==> config.mk <==
export PLATFORM = ihp-sg13g2
export DESIGN_NAME = pixel_binariser
export DESIGN_NICKNAME = d
export VERILOG_FILES = /design/src/rtl/pixel_binariser.sv
export SDC_FILE = /design/constraint.sdc
export NUM_CORES = 1
export LEC_CHECK = 0
export BUFFER_PORTS_ARGS = -buffer_cell sg13g2_buf_2
export CAP_MARGIN = 5
export CORE_MARGIN = 22
export CORE_UTILIZATION = 60
export DETAILED_ROUTE_END_ITERATION = 16
export PLACE_DENSITY = 0.95
export SETUP_SLACK_MARGIN = 0.15
export SYNTH_ARGS = -nofsm -noshare
export SYNTH_HDL_FRONTEND = slang
export SYNTH_SLANG_ARGS = --single-unit
==> constraint.sdc <==
create_clock -name CLK -period 3.1 [get_ports CLK]
set_input_delay 0.155 -clock CLK [delete_from_list [all_inputs] [get_ports CLK]]
set_output_delay 0.155 -clock CLK [all_outputs]
set_load 0.05 [all_outputs]
==> src/rtl/pixel_binariser.sv <==
// pixel_binariser: 24-bit RGB -> 1-bit lit pixel (luma threshold, optional invert, 3-tap majority
// despeckle), syncs delayed 4 cycles to match. Frame statistics built only with BINARISER_STATS_EN.
module pixel_binariser #(
    parameter logic [7:0] DEFAULT_THRESH = 8'd128
`ifdef BINARISER_STATS_EN
    ,
    parameter int         COUNT_W        = 20
`endif
) (
    input  logic        CLK,
    input  logic        RST_N,
    input  logic [23:0] RGB,
    input  logic        HSync_in,
    input  logic        VSync_in,
    input  logic        VDE_in,
    input  logic [7:0]  Thresh,
    input  logic        Invert,
    input  logic        FilterEn,
    output logic        HSync,
    output logic        VSync,
    output logic        VDE,
    output logic        Pixel
`ifdef BINARISER_STATS_EN
    ,
    output logic [COUNT_W-1:0] LitCount,
    output logic               FrameDone
`endif
);

    function automatic logic [7:0] f_luma(input logic [23:0] rgb);
        logic [10:0] sum;
        sum = 11'({rgb[23:16], 1'b0})
            + 11'({rgb[15:8], 2'b00}) + 11'(rgb[15:8])
            + 11'(rgb[7:0]);
        return sum[10:3];
    endfunction

    function automatic logic f_lit(input logic [7:0] luma, input logic [7:0] th, input logic inv);
        return inv ? (luma <= th) : (luma > th);
    endfunction

    function automatic logic f_maj(input logic a, input logic b, input logic c);
        return (a & b) | (a & c) | (b & c);
    endfunction

    // Threshold/invert shadows, reloaded only at a VSync_in rising edge
    logic       r_vs_in_d;
    logic [7:0] r_th;
    logic       r_inv;
    logic       w_frame_start;

    assign w_frame_start = VSync_in & ~r_vs_in_d;

    always_ff @(posedge CLK or negedge RST_N) begin
        if (!RST_N) begin
            r_vs_in_d <= 1'b0;
            r_th      <= DEFAULT_THRESH;
            r_inv     <= 1'b0;
        end else begin
            r_vs_in_d <= VSync_in;
            if (w_frame_start) begin
                r_th  <= Thresh;
                r_inv <= Invert;
            end
        end
    end

    logic [7:0] r_luma_p1;
    logic       r_vde_p1, r_hs_p1, r_vs_p1;
    logic       r_bit_p2, r_vde_p2, r_hs_p2, r_vs_p2;
    logic       r_bit_p3, r_vde_p3, r_bit_p3d, r_vde_p3d, r_hs_p3, r_vs_p3;
    logic       r_pix_p4, r_vde_p4, r_hs_p4, r_vs_p4;
    logic       w_nb_new, w_nb_old, w_filt, w_pix;

    // S1: luma
    always_ff @(posedge CLK or negedge RST_N) begin
        if (!RST_N) begin
            r_luma_p1 <= 8'd0;
            r_vde_p1  <= 1'b0;
            r_hs_p1   <= 1'b0;
            r_vs_p1   <= 1'b0;
        end else begin
            r_luma_p1 <= f_luma(RGB);
            r_vde_p1  <= VDE_in;
            r_hs_p1   <= HSync_in;
            r_vs_p1   <= VSync_in;
        end
    end

    // S2: threshold; blanking forces 0 whatever the polarity
    always_ff @(posedge CLK or negedge RST_N) begin
        if (!RST_N) begin
            r_bit_p2 <= 1'b0;
            r_vde_p2 <= 1'b0;
            r_hs_p2  <= 1'b0;
            r_vs_p2  <= 1'b0;
        end else begin
            r_bit_p2 <= r_vde_p1 & f_lit(r_luma_p1, r_th, r_inv);
            r_vde_p2 <= r_vde_p1;
            r_hs_p2  <= r_hs_p1;
            r_vs_p2  <= r_vs_p1;
        end
    end

    // S3: window b0 = r_bit_p2 (newest), b1 = r_bit_p3 (centre), b2 = r_bit_p3d
    always_ff @(posedge CLK or negedge RST_N) begin
        if (!RST_N) begin
            r_bit_p3  <= 1'b0;
            r_vde_p3  <= 1'b0;
            r_bit_p3d <= 1'b0;
            r_vde_p3d <= 1'b0;
            r_hs_p3   <= 1'b0;
            r_vs_p3   <= 1'b0;
        end else begin
            r_bit_p3  <= r_bit_p2;
            r_vde_p3  <= r_vde_p2;
            r_bit_p3d <= r_bit_p3;
            r_vde_p3d <= r_vde_p3;
            r_hs_p3   <= r_hs_p2;
            r_vs_p3   <= r_vs_p2;
        end
    end

    // Neighbours outside the active line take the centre value (edge replicate)
    assign w_nb_new = r_vde_p2  ? r_bit_p2  : r_bit_p3;
    assign w_nb_old = r_vde_p3d ? r_bit_p3d : r_bit_p3;
    assign w_filt   = FilterEn ? f_maj(w_nb_new, r_bit_p3, w_nb_old) : r_bit_p3;
    assign w_pix    = w_filt & r_vde_p3;

    // S4: output register
    always_ff @(posedge CLK or negedge RST_N) begin
        if (!RST_N) begin
            r_pix_p4 <= 1'b0;
            r_vde_p4 <= 1'b0;
            r_hs_p4  <= 1'b0;
            r_vs_p4  <= 1'b0;
        end else begin
            r_pix_p4 <= w_pix;
            r_vde_p4 <= r_vde_p3;
            r_hs_p4  <= r_hs_p3;
            r_vs_p4  <= r_vs_p3;
        end
    end

    assign Pixel = r_pix_p4;
    assign VDE   = r_vde_p4;
    assign HSync = r_hs_p4;
    assign VSync = r_vs_p4;

`ifdef BINARISER_STATS_EN
    function automatic logic [COUNT_W-1:0] f_sat_inc(input logic [COUNT_W-1:0] c);
        return (&c) ? c : c + 1'b1;
    endfunction

    logic               r_vs_out_d;
    logic [COUNT_W-1:0] r_count;
    logic [COUNT_W-1:0] r_lit_count;
    logic               r_frame_done;
    logic               w_vs_rise;

    assign w_vs_rise = r_vs_p4 & ~r_vs_out_d;

    // The lit pixel coinciding with the VSync rise belongs to neither frame
    always_ff @(posedge CLK or negedge RST_N) begin
        if (!RST_N) begin
            r_vs_out_d   <= 1'b0;
            r_count      <= '0;
            r_lit_count  <= '0;
            r_frame_done <= 1'b0;
        end else begin
            r_vs_out_d <= r_vs_p4;
            if (w_vs_rise) begin
                r_lit_count  <= r_count;
                r_frame_done <= 1'b1;
                r_count      <= '0;
            end else begin
                r_frame_done <= 1'b0;
                if (r_vde_p4 & r_pix_p4)
                    r_count <= f_sat_inc(r_count);
            end
        end
    end

    assign LitCount  = r_lit_count;
    assign FrameDone = r_frame_done;
`endif

endmodule
==> results of run 1 <==
==> worst max-delay path: cells and delay by family <==
kind	cells	cell delay [ns]
compound gates	6	0.92
xor+xnor	3	0.36
simple gates	3	0.67
buf+inv	1	0.08
==> worst min-delay path by stage <==
| stage | startpoint | to | slack (ns) | cells after the start |
|---|---|---|---|---|
| 3_3_place_gp | r_hs_p1 | r_hs_p2 | 0.18 | 0 |
| 6_report | HSync_in | r_hs_p1 | 0.03 | 1 |
| 3_5_place_dp | r_hs_p1 | r_hs_p2 | 0.18 | 0 |
| 5_1_grt | HSync_in | r_hs_p1 | 0.01 | 1 |
| 4_1_cts | HSync_in | r_hs_p1 | 0.02 | 1 |
| 2_1_floorplan | r_hs_p3 | HSync | 0.18 | 0 |
==> cell type report <==
type	count	area (sq um)	area share, %
multi-input combinational	200	2108	47.68
sequential	33	1617	36.56
clock buffer	9	130.6	2.954
clock inverter	7	38.10	0.8617
inverter	19	103.4	2.339
timing repair buffer	48	424.6	9.602
==> kinds of logic (layout without fill, tap and decap cells) <==
family                 count (synthesis)  count (layout)
AO/OA/AOI/OAI                         76              76
XOR/XNOR                              37              37
buffers and inverters                 22              83
flip-flops                            33              33
multiplexers                           5               5
AND/OR/NAND/NOR                       82              82
==> report_power, final <==
part / switching [mW] / internal [mW]
clock network: 0.0986 / 0.113
logic: 0.153 / 0.125
registers: 0.0236 / 0.682
total: 0.275 / 0.921
==> stage by stage <==
stage | std cells | util (%) | hold slack [ns]
4_1_cts | 316 | 69.91 | 0.02217
6_report | 316 | 69.91 | 0.02702
2_1_floorplan | 255 | - | 0.1836
3_5_place_dp | 300 | 67.24 | 0.1842
3_3_place_gp | 300 | 67.24 | 0.1845
5_1_grt | 316 | 69.91 | 0.009596
==> routing by layer <==
layer	track usage, %	part of all wire [%]
Metal3	8.475	42
Metal5	0	0.079
Metal2	15.40	54
Metal4	0.2750	3.6
==> layout by cell type (no fill, tap or decap), types with 4 or more instances in the layout <==
| cell | Yosys | final |
|---|---|---|
| a21o_1 | 6 | 6 |
| a21oi_1 | 29 | 29 |
| a221oi_1 | 7 | 7 |
| a22oi_1 | 4 | 4 |
| and2_1 | 4 | 4 |
| buf_1 | 2 | 6 |
| buf_2 | 0 | 42 |
| buf_4 | 1 | 9 |
| dfrbpq_1 | 33 | 33 |
| inv_1 | 19 | 26 |
| mux2_1 | 5 | 5 |
| nand2_1 | 24 | 24 |
| nand3_1 | 4 | 4 |
| nor2_1 | 22 | 22 |
| nor2b_1 | 7 | 7 |
| nor3_1 | 4 | 4 |
| o21ai_1 | 29 | 29 |
| xnor2_1 | 31 | 31 |
| xor2_1 | 6 | 6 |
==> key figures, run 1 <==
Run status
  – Status: finished clean

CTS
  – CTS Root Cell: buf_4
  – Reg clk slew, reported paths: roughly 0.04 ns
  – Cts-stage hold buffer count: 0
  – Setup bufs post-CTS: 0
  – CTS resizes: 0
  – Worst skew pair latency: roughly 0.21 ns
  – # H-tree levels: 3
  – CTS tree: built
  – TritonCTS Sinks: 33
  – Inserted Clock Buffers: 9
  – Clock Tree Buf Depth: 2

Critical path
  – Cell breakdown of the critical path: buf_2, xor2_1, xnor2_1, or4_1, a221oi_1, or3_1, o21ai_1, nor4_2, o21ai_1, a221oi_1, a21oi_1, a21oi_2, xnor2_1
  – CP Max Fanout: 7
  – Req. time, crit path: 3.19 ns
  – Worst R2R Start: r_luma_p1[0]
  – R2r setup slk: 1.67 ns
  – Largest stage delay on the critical path: 0.29 ns
  – Crit path capture type: register
  – CP Class: in2reg
  – Crit-path slowest cell: or4_1
  – Setup crit start kind: primary input
  – WP data arrival: 2.18 ns
  – R2R Path End: r_bit_p2
  – Setup crit end: r_luma_p1[6]
  – R2R cell count: 12
  – Crit path from: RGB[10]

Power
  – PD cells: roughly 270 mW/mm^2
  – Max IR drop VDD: between 0.002 and 0.0025 V
  – Power after layout: approximately 1.2 mW
  – P_leak: ~140 nW

Floorplanning
  – Initial core utilization: 60.99%
  – N_taps: 0
  – Core Area: approximately 0.0063 sq mm
  – Row count: 21
  – Die Width: approximately 120 um
  – Die footprint: 0.01542 sq mm
  – Chip height: approximately 120 um
  – I/O pin count: between 40 and 50

STA
  – Final Hold Viols: 0
  – Fmax: 477.7 MHz
  – Worst Clk Skew: 0.003200 ns
  – Slew @ Worst Pin: 0.3060 ns
  – Endpoints failing setup: 0
  – Rel. slew slack: just under 90%
  – Max-fanout violation count: 0
  – RSZ-0062 raised after global routing: no
  – Tmin final: 2.093 ns
  – Final Cycle Share: between 60 and 70%
  – Slew Limit Fails: 0
  – Setup TNS: 0 ns
  – Final setup margin: 1.007 ns

GRT
  – Wire length of the first global-routing pass: approximately 10000 um
  – Largest net degree at the start of global routing: 9
  – Initial antenna violation count: 0
  – GR Overflow Total: 0
  – Vias in the first global route: 1765
  – Tot GR Track Use: 5.806%

Finish
  – Layout cell share with drive strength beyond 1: roughly 18%
  – ANT cells: 0
  – Filler cells: between 300 and 400
  – Area grow syn2layout: 14.63%
  – Fin area: around 0.0044 sq mm
  – Biggest regs: r_luma_p1: 8 flops, r_th: 8 flops
  – Final net count: between 300 and 400

Synthesis
  – Synth top cells by count: dfrbpq_1 (33), xnor2_1 (31), a21oi_1 (29), o21ai_1 (29), nand2_1 (24)
  – Top-count cell post-synth: dfrbpq_1
  – Yosys top cell by area: dfrbpq_1
  – Post-synthesis sequential element count: 33
  – Syn avg cell area: approximately 15 sq um
  – Synth Flop Type: dfrbpq_1
  – Main combinational cell family by area after synthesis: compound AO/OA/AOI/OAI gates
  – Synth warn: 1
  – Multiplexer share of the synthesized area: between 2 and 2.5%
  – Syn Nets: slightly below 300
  – Cell count after synthesis: 255
  – Simple-Gate Fraction of Synth Area: a little under a fifth
  – Sequential fraction of the synthesis area: about two fifths
  – Xor/xnor share of the synthesized area: between 10% and 20%
  – Compound-Gate Fraction of Synth Area: between 10% and 20%
  – Synth unique cells: 30
  – Area contributors post-synth: dfrbpq_1 (42%), xnor2_1 (12%), a21oi_1 (6.8%)
  – Share of the synthesized area in the top cell type: 41.91%
  – Synth Cell Area: just under 0.004 sq mm

Place
  – Hpwl dp: ~5300 um
  – Gpl congestion: approximately 0.53
  – Port buffer count: 42
  – Post-DP Area: approximately 0.0043 sq mm
  – Worst slack, placed: around 0.83 ns

Routing
  – Drt wl/cell: roughly 20 um
  – DRT iter0 DRCs: 87
  – WL final: 6344 um
  – Metal4 WL: between 200 and 250 um
  – Detail Route Antenna Nets: 0
  – DR vias: approximately 1900
  – DR pass1 iterations: 4
  – DR vias/cell: 5.946
  – Metal2 WL: 3451 um
  – DRC errors left: 0
  – Routed length on Metal3: roughly 2700 um

Min path
  – Worst Hold Class: in2reg

Job
  – Maxcap violations: 0
(Power assumes the default switching activity.)
==> inputs of run 2 (changes only) <==
--- a/config.mk
+++ b/config.mk
@@ -8,9 +8,9 @@
 export BUFFER_PORTS_ARGS = -buffer_cell sg13g2_buf_2
 export CAP_MARGIN = 5
 export CORE_MARGIN = 22
-export CORE_UTILIZATION = 60
+export CORE_UTILIZATION = 51
 export DETAILED_ROUTE_END_ITERATION = 16
-export PLACE_DENSITY = 0.95
+export PLACE_DENSITY = 0.9
 export SETUP_SLACK_MARGIN = 0.15
 export SYNTH_ARGS = -nofsm -noshare
 export SYNTH_HDL_FRONTEND = slang
==> constraint.sdc (replaced) <==
create_clock -name CLK -period 1.8 [get_ports CLK]
set_input_delay 0.09 -clock CLK [delete_from_list [all_inputs] [get_ports CLK]]
set_output_delay 0.09 -clock CLK [all_outputs]
set_load 0.05 [all_outputs]
==> run 2 against run 1 <==
Compared with the run above:
- the flow now finishes with violations (negative setup slack)
- worst setup slack worse by 1.2 ns
- global-route usage shrank 0.11 points
- clock power grew 68%
- sequential power is 73% higher
- via count up 13%
- clock skew down 0.0012 ns
- die area is 11% higher
- power is 78% higher
- final cell count up 16%
- sequential share of layout area fell by 3.9 points
- first-iteration DRC count is 28% higher
- register-to-register slack lost 1.3 ns
- highest routed layer is now Metal4
==> key figures, run 2 (synthesis gave the netlist of run 1 again) <==
Run status
  – Status: finished with violations
  – Violated checks: negative setup slack

Finish
  – Layout cell share with drive strength beyond 1: 17.93% (+0.21 points)
  – Area grow syn2layout: 28.36%
  – Commonest non-fill, non-tap cell in the layout: buf_1
  – Area of the multi-input gates: 0.002136 sq mm (+1.3%)
  – Commonest non-fill, non-tap cells in the layout: buf_1 (49), buf_2 (45), dfrbpq_1 (33)
  – Fin area: 0.004952 sq mm (+12%)
  – Final net count: 402 (+15%)
  – Layout Cells excl Fill: 368 (+16%)
  – ANT cells: 0 (unchanged)
  – FF/Latch Area: 0.001617 sq mm (unchanged)
  – Filler cells: 341 (+8.6%)
  – Biggest regs: r_luma_p1: 8 flops, r_th: 8 flops

GRT
  – GR Overflow Total: 0 (unchanged)
  – Largest net degree at the start of global routing: 9 (unchanged)
  – Vias in the first global route: 2050 (+16%)
  – Initial antenna violation count: 0 (unchanged)
  – Tot GR Track Use: 5.697% (-0.11 points)
  – Wire length of the first global-routing pass: 11620 um (+12%)

STA
  – WHS: 0.01142 ns (-0.01560 ns)
  – Rel. slew slack: 87.49% (-0.30 points)
  – Final setup margin: -0.1612 ns (-1.168 ns)
  – RSZ-0062 raised after global routing: yes
  – Setup TNS: -0.4899 ns (-0.4899 ns)
  – Final Cycle Share: 109.0%
  – Tmin final: 1.961 ns
  – Worst Clk Skew: 0.002031 ns (-0.001169 ns)
  – Fmax: just over 500 MHz
  – Slew @ Worst Pin: 0.3136 ns (+0.007590 ns)
  – Final Hold Viols: 0 (unchanged)
  – Endpoints failing setup: 4 (+4)
  – Max-fanout violation count: 0 (unchanged)
  – Slew Limit Fails: 0 (unchanged)

Critical path
  – CP Class: in2reg
  – Crit path capture type: register
  – Req. time, crit path: 1.88 ns (-1.31 ns)
  – Setup crit start kind: primary input
  – CP Max Fanout: 4 (-3)
  – WP data arrival: 2.04 ns (-0.14 ns)

Min path
  – Worst Hold Class: in2reg

Routing
  – Detail Route Antenna Nets: 0 (unchanged)
  – DR vias: 2114 (+13%)
  – DRC errors left: 0 (unchanged)
  – DR vias/cell: 5.745 (-3.4%)
  – Metal4 WL: 342 um (+51%)
  – WL final: 7601 um (+20%)
  – Drt wl/cell: 20.65 um (+2.9%)
  – DRT iter0 DRCs: 111 (+28%)
  – Routed length on Metal3: 3112 um (+17%)
  – Metal2 WL: 4146 um (+20%)
  – DR pass1 iterations: 4 (unchanged)

Floorplanning
  – Core Area: 0.007225 sq mm (+14%)
  – I/O pin count: 43 (unchanged)
  – Initial core utilization: 53.39% (-7.6 points)
  – Row count: 22 (+4.8%)
  – N_taps: 0 (unchanged)
  – Die footprint: 0.01715 sq mm (+11%)
  – Chip height: 131.0 um (+5.5%)
  – Die Width: 131.0 um (+5.5%)

CTS
  – Worst skew pair latency: 0.21 ns (about the same)
  – # H-tree levels: 3 (unchanged)
  – Reg clk slew, reported paths: 0.04 ns (about the same)
  – CTS Root Cell: buf_4
  – Clock Tree Buf Depth: 2 (unchanged)
  – Inserted Clock Buffers: 9 (unchanged)
  – CTS tree: built
  – TritonCTS Sinks: 33 (unchanged)

Power
  – Max IR drop VDD: 0.002887 V (+32%)
  – PD cells: 430.5 mW/mm^2 (+59%)
  – P_leak: 175.9 nW (+23%)
  – Power after layout: 2.132 mW (+78%)

Job
  – Maxcap violations: 0 (unchanged)

Place
  – Placed cells: 334 (+11%)
  – Port buffer count: 42 (unchanged)
  – Post-DP Area: 0.004502 sq mm (+5.8%)
  – Hpwl dp: 5450 um (+3.4%)
  – Gpl congestion: 0.5375 (+1.6%)
[run 2: path summary, 6_finish.rpt]
| path | startpoint | slack, ns | end | cells after the start |
|---|---|---|---|---|
| min in group asynchronous | RST_N | 0.10 | r_hs_p1 | 1 |
| max in group asynchronous | RST_N | 1.22 | r_bit_p2 | 3 |
| min reg2reg | r_hs_p2 | 0.20 | r_hs_p3 | 0 |
| max | RGB[8] | -0.16 | r_luma_p1[2] | 21 |
| max reg2reg | r_luma_p1[0] | 0.35 | r_bit_p2 | 12 |
| min | Thresh[7] | 0.01 | r_th[7] | 2 |
[run 2: repair_timing]
| item | in CTS | in global routing |
|---|---|---|
| gates resized for setup | 7 | 7 |
| setup buffers | 13 | 2 |
| pin swaps | 9 | 8 |
| hold buffers | 3 | 0 |
| endpoints found under the hold margin | 3 | 0 |
| setup endpoints to repair | 4 | 6 |
[run 2: stage by stage]
stage	worst slack (ns)	util, %
after floorplan	-0.07688	-
after global routing	-0.2321	68.53
after global placement	-0.1103	62.31
after CTS	0.0004758	67.63
after detailed placement	-0.2350	62.31
final	-0.1612	68.53
[run 2: final cells by class]
class,count,area share [%]
clock inverters,7,0.7695
multi-input cells,200,43.13
flip-flops and latches,33,32.65
repair buffers,100,18.72
clock buffers,9,2.638
inverters,19,2.089
[run 2: critical path: stages]
cell	delay, ns
buf_16	0.05
xor2_1	0.16
xnor2_1	0.13
buf_1	0.10
o21ai_1	0.12
a221oi_1	0.23
buf_1	0.13
buf_1	0.08
buf_2	0.07
buf_2	0.07
buf_2	0.08
buf_1	0.06
buf_1	0.07
buf_1	0.06
or2_2	0.09
buf_1	0.08
nor2_1	0.05
o21ai_1	0.10
a21oi_1	0.05
o21ai_1	0.06
xnor2_1	0.11
[run 2: report_power, final]
part           switching, mW  internal (mW)
Combinational          0.292          0.265
Sequential            0.0419           1.18
Clock                  0.163          0.194
Total                  0.497           1.63
[run 2: layer usage]
layer | track usage, % | part of all wire (%)
Metal4 | 0.05394 | 4.5
Metal3 | 8.510 | 41
Metal2 | 15.05 | 55
Metal5 | 0 | 0
==> inputs of run 3 (changes only) <==
--- a/config.mk
+++ b/config.mk
@@ -10,6 +10,7 @@
 export CORE_MARGIN = 22
 export CORE_UTILIZATION = 51
 export DETAILED_ROUTE_END_ITERATION = 16
+export MAX_ROUTING_LAYER = Metal4
 export PLACE_DENSITY = 0.9
 export SETUP_SLACK_MARGIN = 0.15
 export SYNTH_ARGS = -nofsm -noshare
==> run 3 against run 2 <==
Compared with the run above:
- the flow still finishes with violations (negative setup slack)
- worst setup slack barely moved
- non-clock buffer count is the same
- clock skew is essentially flat
- final area stayed put
- sequential cell count unchanged
- combinational power about the same
- register-to-register slack hardly changed
- clock power is essentially flat
==> key figures, run 3 (synthesis gave the netlist of run 1 again) <==
Run status
  – Status: finished with violations
  – Violated checks: negative setup slack

STA
  – Final Cycle Share: 108.9% (about the same)
  – Tmin final: 1.961 ns (-0.0003030 ns)
  – Fmax: 510.0 MHz (about the same)
  – Rel. slew slack: 87.34% (-0.16 points)
  – Worst Clk Skew: 0.002166 ns (+0.0001346 ns)
  – Max-fanout violation count: 0 (unchanged)
  – Setup TNS: -0.4772 ns (+0.01271 ns)
  – RSZ-0062 raised after global routing: yes
  – Final Hold Viols: 0 (unchanged)
  – Slew @ Worst Pin: 0.3175 ns (+0.003936 ns)
  – Endpoints failing setup: 4 (unchanged)
  – WHS: 0.01160 ns (+0.0001719 ns)
  – Final setup margin: -0.1609 ns (+0.0003030 ns)
  – Slew Limit Fails: 0 (unchanged)

Routing
  – DRC errors left: 0 (unchanged)
  – Detail Route Antenna Nets: 0 (unchanged)
  – DRT iter0 DRCs: 92 (-17%)
  – DR vias/cell: 5.791 (+0.80%)
  – DR pass1 iterations: 4 (unchanged)
  – DR vias: 2131 (+0.80%)
  – WL final: 7605 um (about the same)
  – Drt wl/cell: 20.67 um (about the same)

Floorplanning
  – Die footprint: 0.01715 sq mm (unchanged)
  – I/O pin count: 43 (unchanged)
  – Chip height: 131.0 um (unchanged)
  – Initial core utilization: 53.39% (unchanged)
  – Core Area: 0.007225 sq mm (unchanged)
  – Row count: 22 (unchanged)
  – N_taps: 0 (unchanged)
  – Die Width: 131.0 um (unchanged)

Critical path
  – CP dominant cell by count: buf_1
  – Largest delay share family, worst path: buffers and inverters
  – Setup crit start kind: primary input
  – Buf/Inv on CP: 11 (unchanged)
  – Crit path capture type: register
  – Req. time, crit path: 1.88 ns (about the same)
  – Largest stage delay on the critical path: 0.23 ns (about the same)
  – WP data arrival: 2.04 ns (about the same)
  – Crit-path slowest cell: a221oi_1
  – Cell breakdown of the critical path: buf_16, xor2_1, xnor2_1, buf_1, o21ai_1, a221oi_1, buf_1, buf_1, buf_2, buf_2, buf_2, buf_1, buf_1, buf_1, or2_2, buf_1, nor2_1, o21ai_1, a21oi_1, o21ai_1, xnor2_1
  – CP Max Fanout: 4 (unchanged)
  – CP Class: in2reg

CTS
  – CTS tree: built
  – # H-tree levels: 3 (unchanged)
  – Reg clk slew, reported paths: 0.04 ns (about the same)
  – Inserted Clock Buffers: 9 (unchanged)
  – TritonCTS Sinks: 33 (unchanged)
  – CTS Root Cell: buf_4
  – Worst skew pair latency: 0.21 ns (about the same)
  – Clock Tree Buf Depth: 2 (unchanged)

Power
  – P_leak: 175.9 nW (unchanged)
  – Power after layout: 2.132 mW (about the same)
  – PD cells: 430.5 mW/mm^2 (about the same)
  – Max IR drop VDD: 0.002887 V (about the same)

Finish
  – Area grow syn2layout: 28.36% (unchanged)
  – Commonest non-fill, non-tap cells in the layout: buf_1 (49), buf_2 (45), dfrbpq_1 (33)
  – Layout cell share with drive strength beyond 1: 17.93% (unchanged)
  – Fin area: 0.004952 sq mm (unchanged)
  – Commonest non-fill, non-tap cell in the layout: buf_1
  – Final net count: 402 (unchanged)
  – Biggest regs: r_luma_p1: 8 flops, r_th: 8 flops
  – ANT cells: 0 (unchanged)
  – FF/Latch Area: 0.001617 sq mm (unchanged)
  – Filler cells: 341 (unchanged)
  – Final design utilization: 68.53% (unchanged)
  – Layout Cells excl Fill: 368 (unchanged)
  – Area of the multi-input gates: 0.002136 sq mm (unchanged)

Place
  – Port buffer count: 42 (unchanged)
  – Gpl congestion: 0.6677 (+24%)
  – Post-DP Area: 0.004502 sq mm (unchanged)
  – Placed cells: 334 (unchanged)
  – Worst slack, placed: -0.2350 ns (unchanged)
  – Hpwl dp: 5450 um (unchanged)

GRT
  – Initial antenna violation count: 0 (unchanged)
  – Tot GR Track Use: 7.925% (+2.2 points)
  – Wire length of the first global-routing pass: 11660 um (+0.31%)
  – Largest net degree at the start of global routing: 9 (unchanged)
  – Vias in the first global route: 2070 (+0.98%)
  – GR Overflow Total: 0 (unchanged)

Job
  – Maxcap violations: 0 (unchanged)

Min path
  – Worst Hold Class: in2reg
run 3: where the power goes:
part	internal [mW]	total [mW]	switching [mW]
Combinational	0.265	0.557	0.292
Sequential	1.18	1.22	0.0420
Clock	0.194	0.357	0.163
run 3: repair_timing:
action / CTS / global route
resized for setup: 7 / 7
hold buffers: 3 / 0
setup buffers: 13 / 2
setup endpoints to repair: 4 / 6
pin swaps: 9 / 8
hold endpoints to repair: 3 / 0
run 3: worst paths after layout:
kind	from	to	slack [ns]	depth (start not counted)
worst max-delay path	RGB[8]	r_luma_p1[2]	-0.16	21
worst min-delay path	Thresh[7]	r_th[7]	0.01	2
worst max register to register	r_luma_p1[0]	r_bit_p2	0.36	12
worst min register to register	r_hs_p2	r_hs_p3	0.20	0
max in group asynchronous	RST_N	r_bit_p2	1.22	3
min in group asynchronous	RST_N	r_hs_p1	0.10	1
run 3: layer usage:
metal   vias to the layer above  track usage, %  wire (um)
Metal3                       62           8.510       3119
Metal5                        -               -          0
Metal2                      937           15.02       4176
Metal1                     1132               -          -
Metal4                        0         0.05394        309
run 3: cell type report:
| class | instances | share of cell area (%) |
|---|---|---|
| Sequential cell | 33 | 32.65 |
| Multi-Input combinational cell | 200 | 43.13 |
| Clock inverter | 7 | 0.7695 |
| Clock buffer | 9 | 2.638 |
| Inverter | 19 | 2.089 |
| Timing Repair Buffer | 100 | 18.72 |
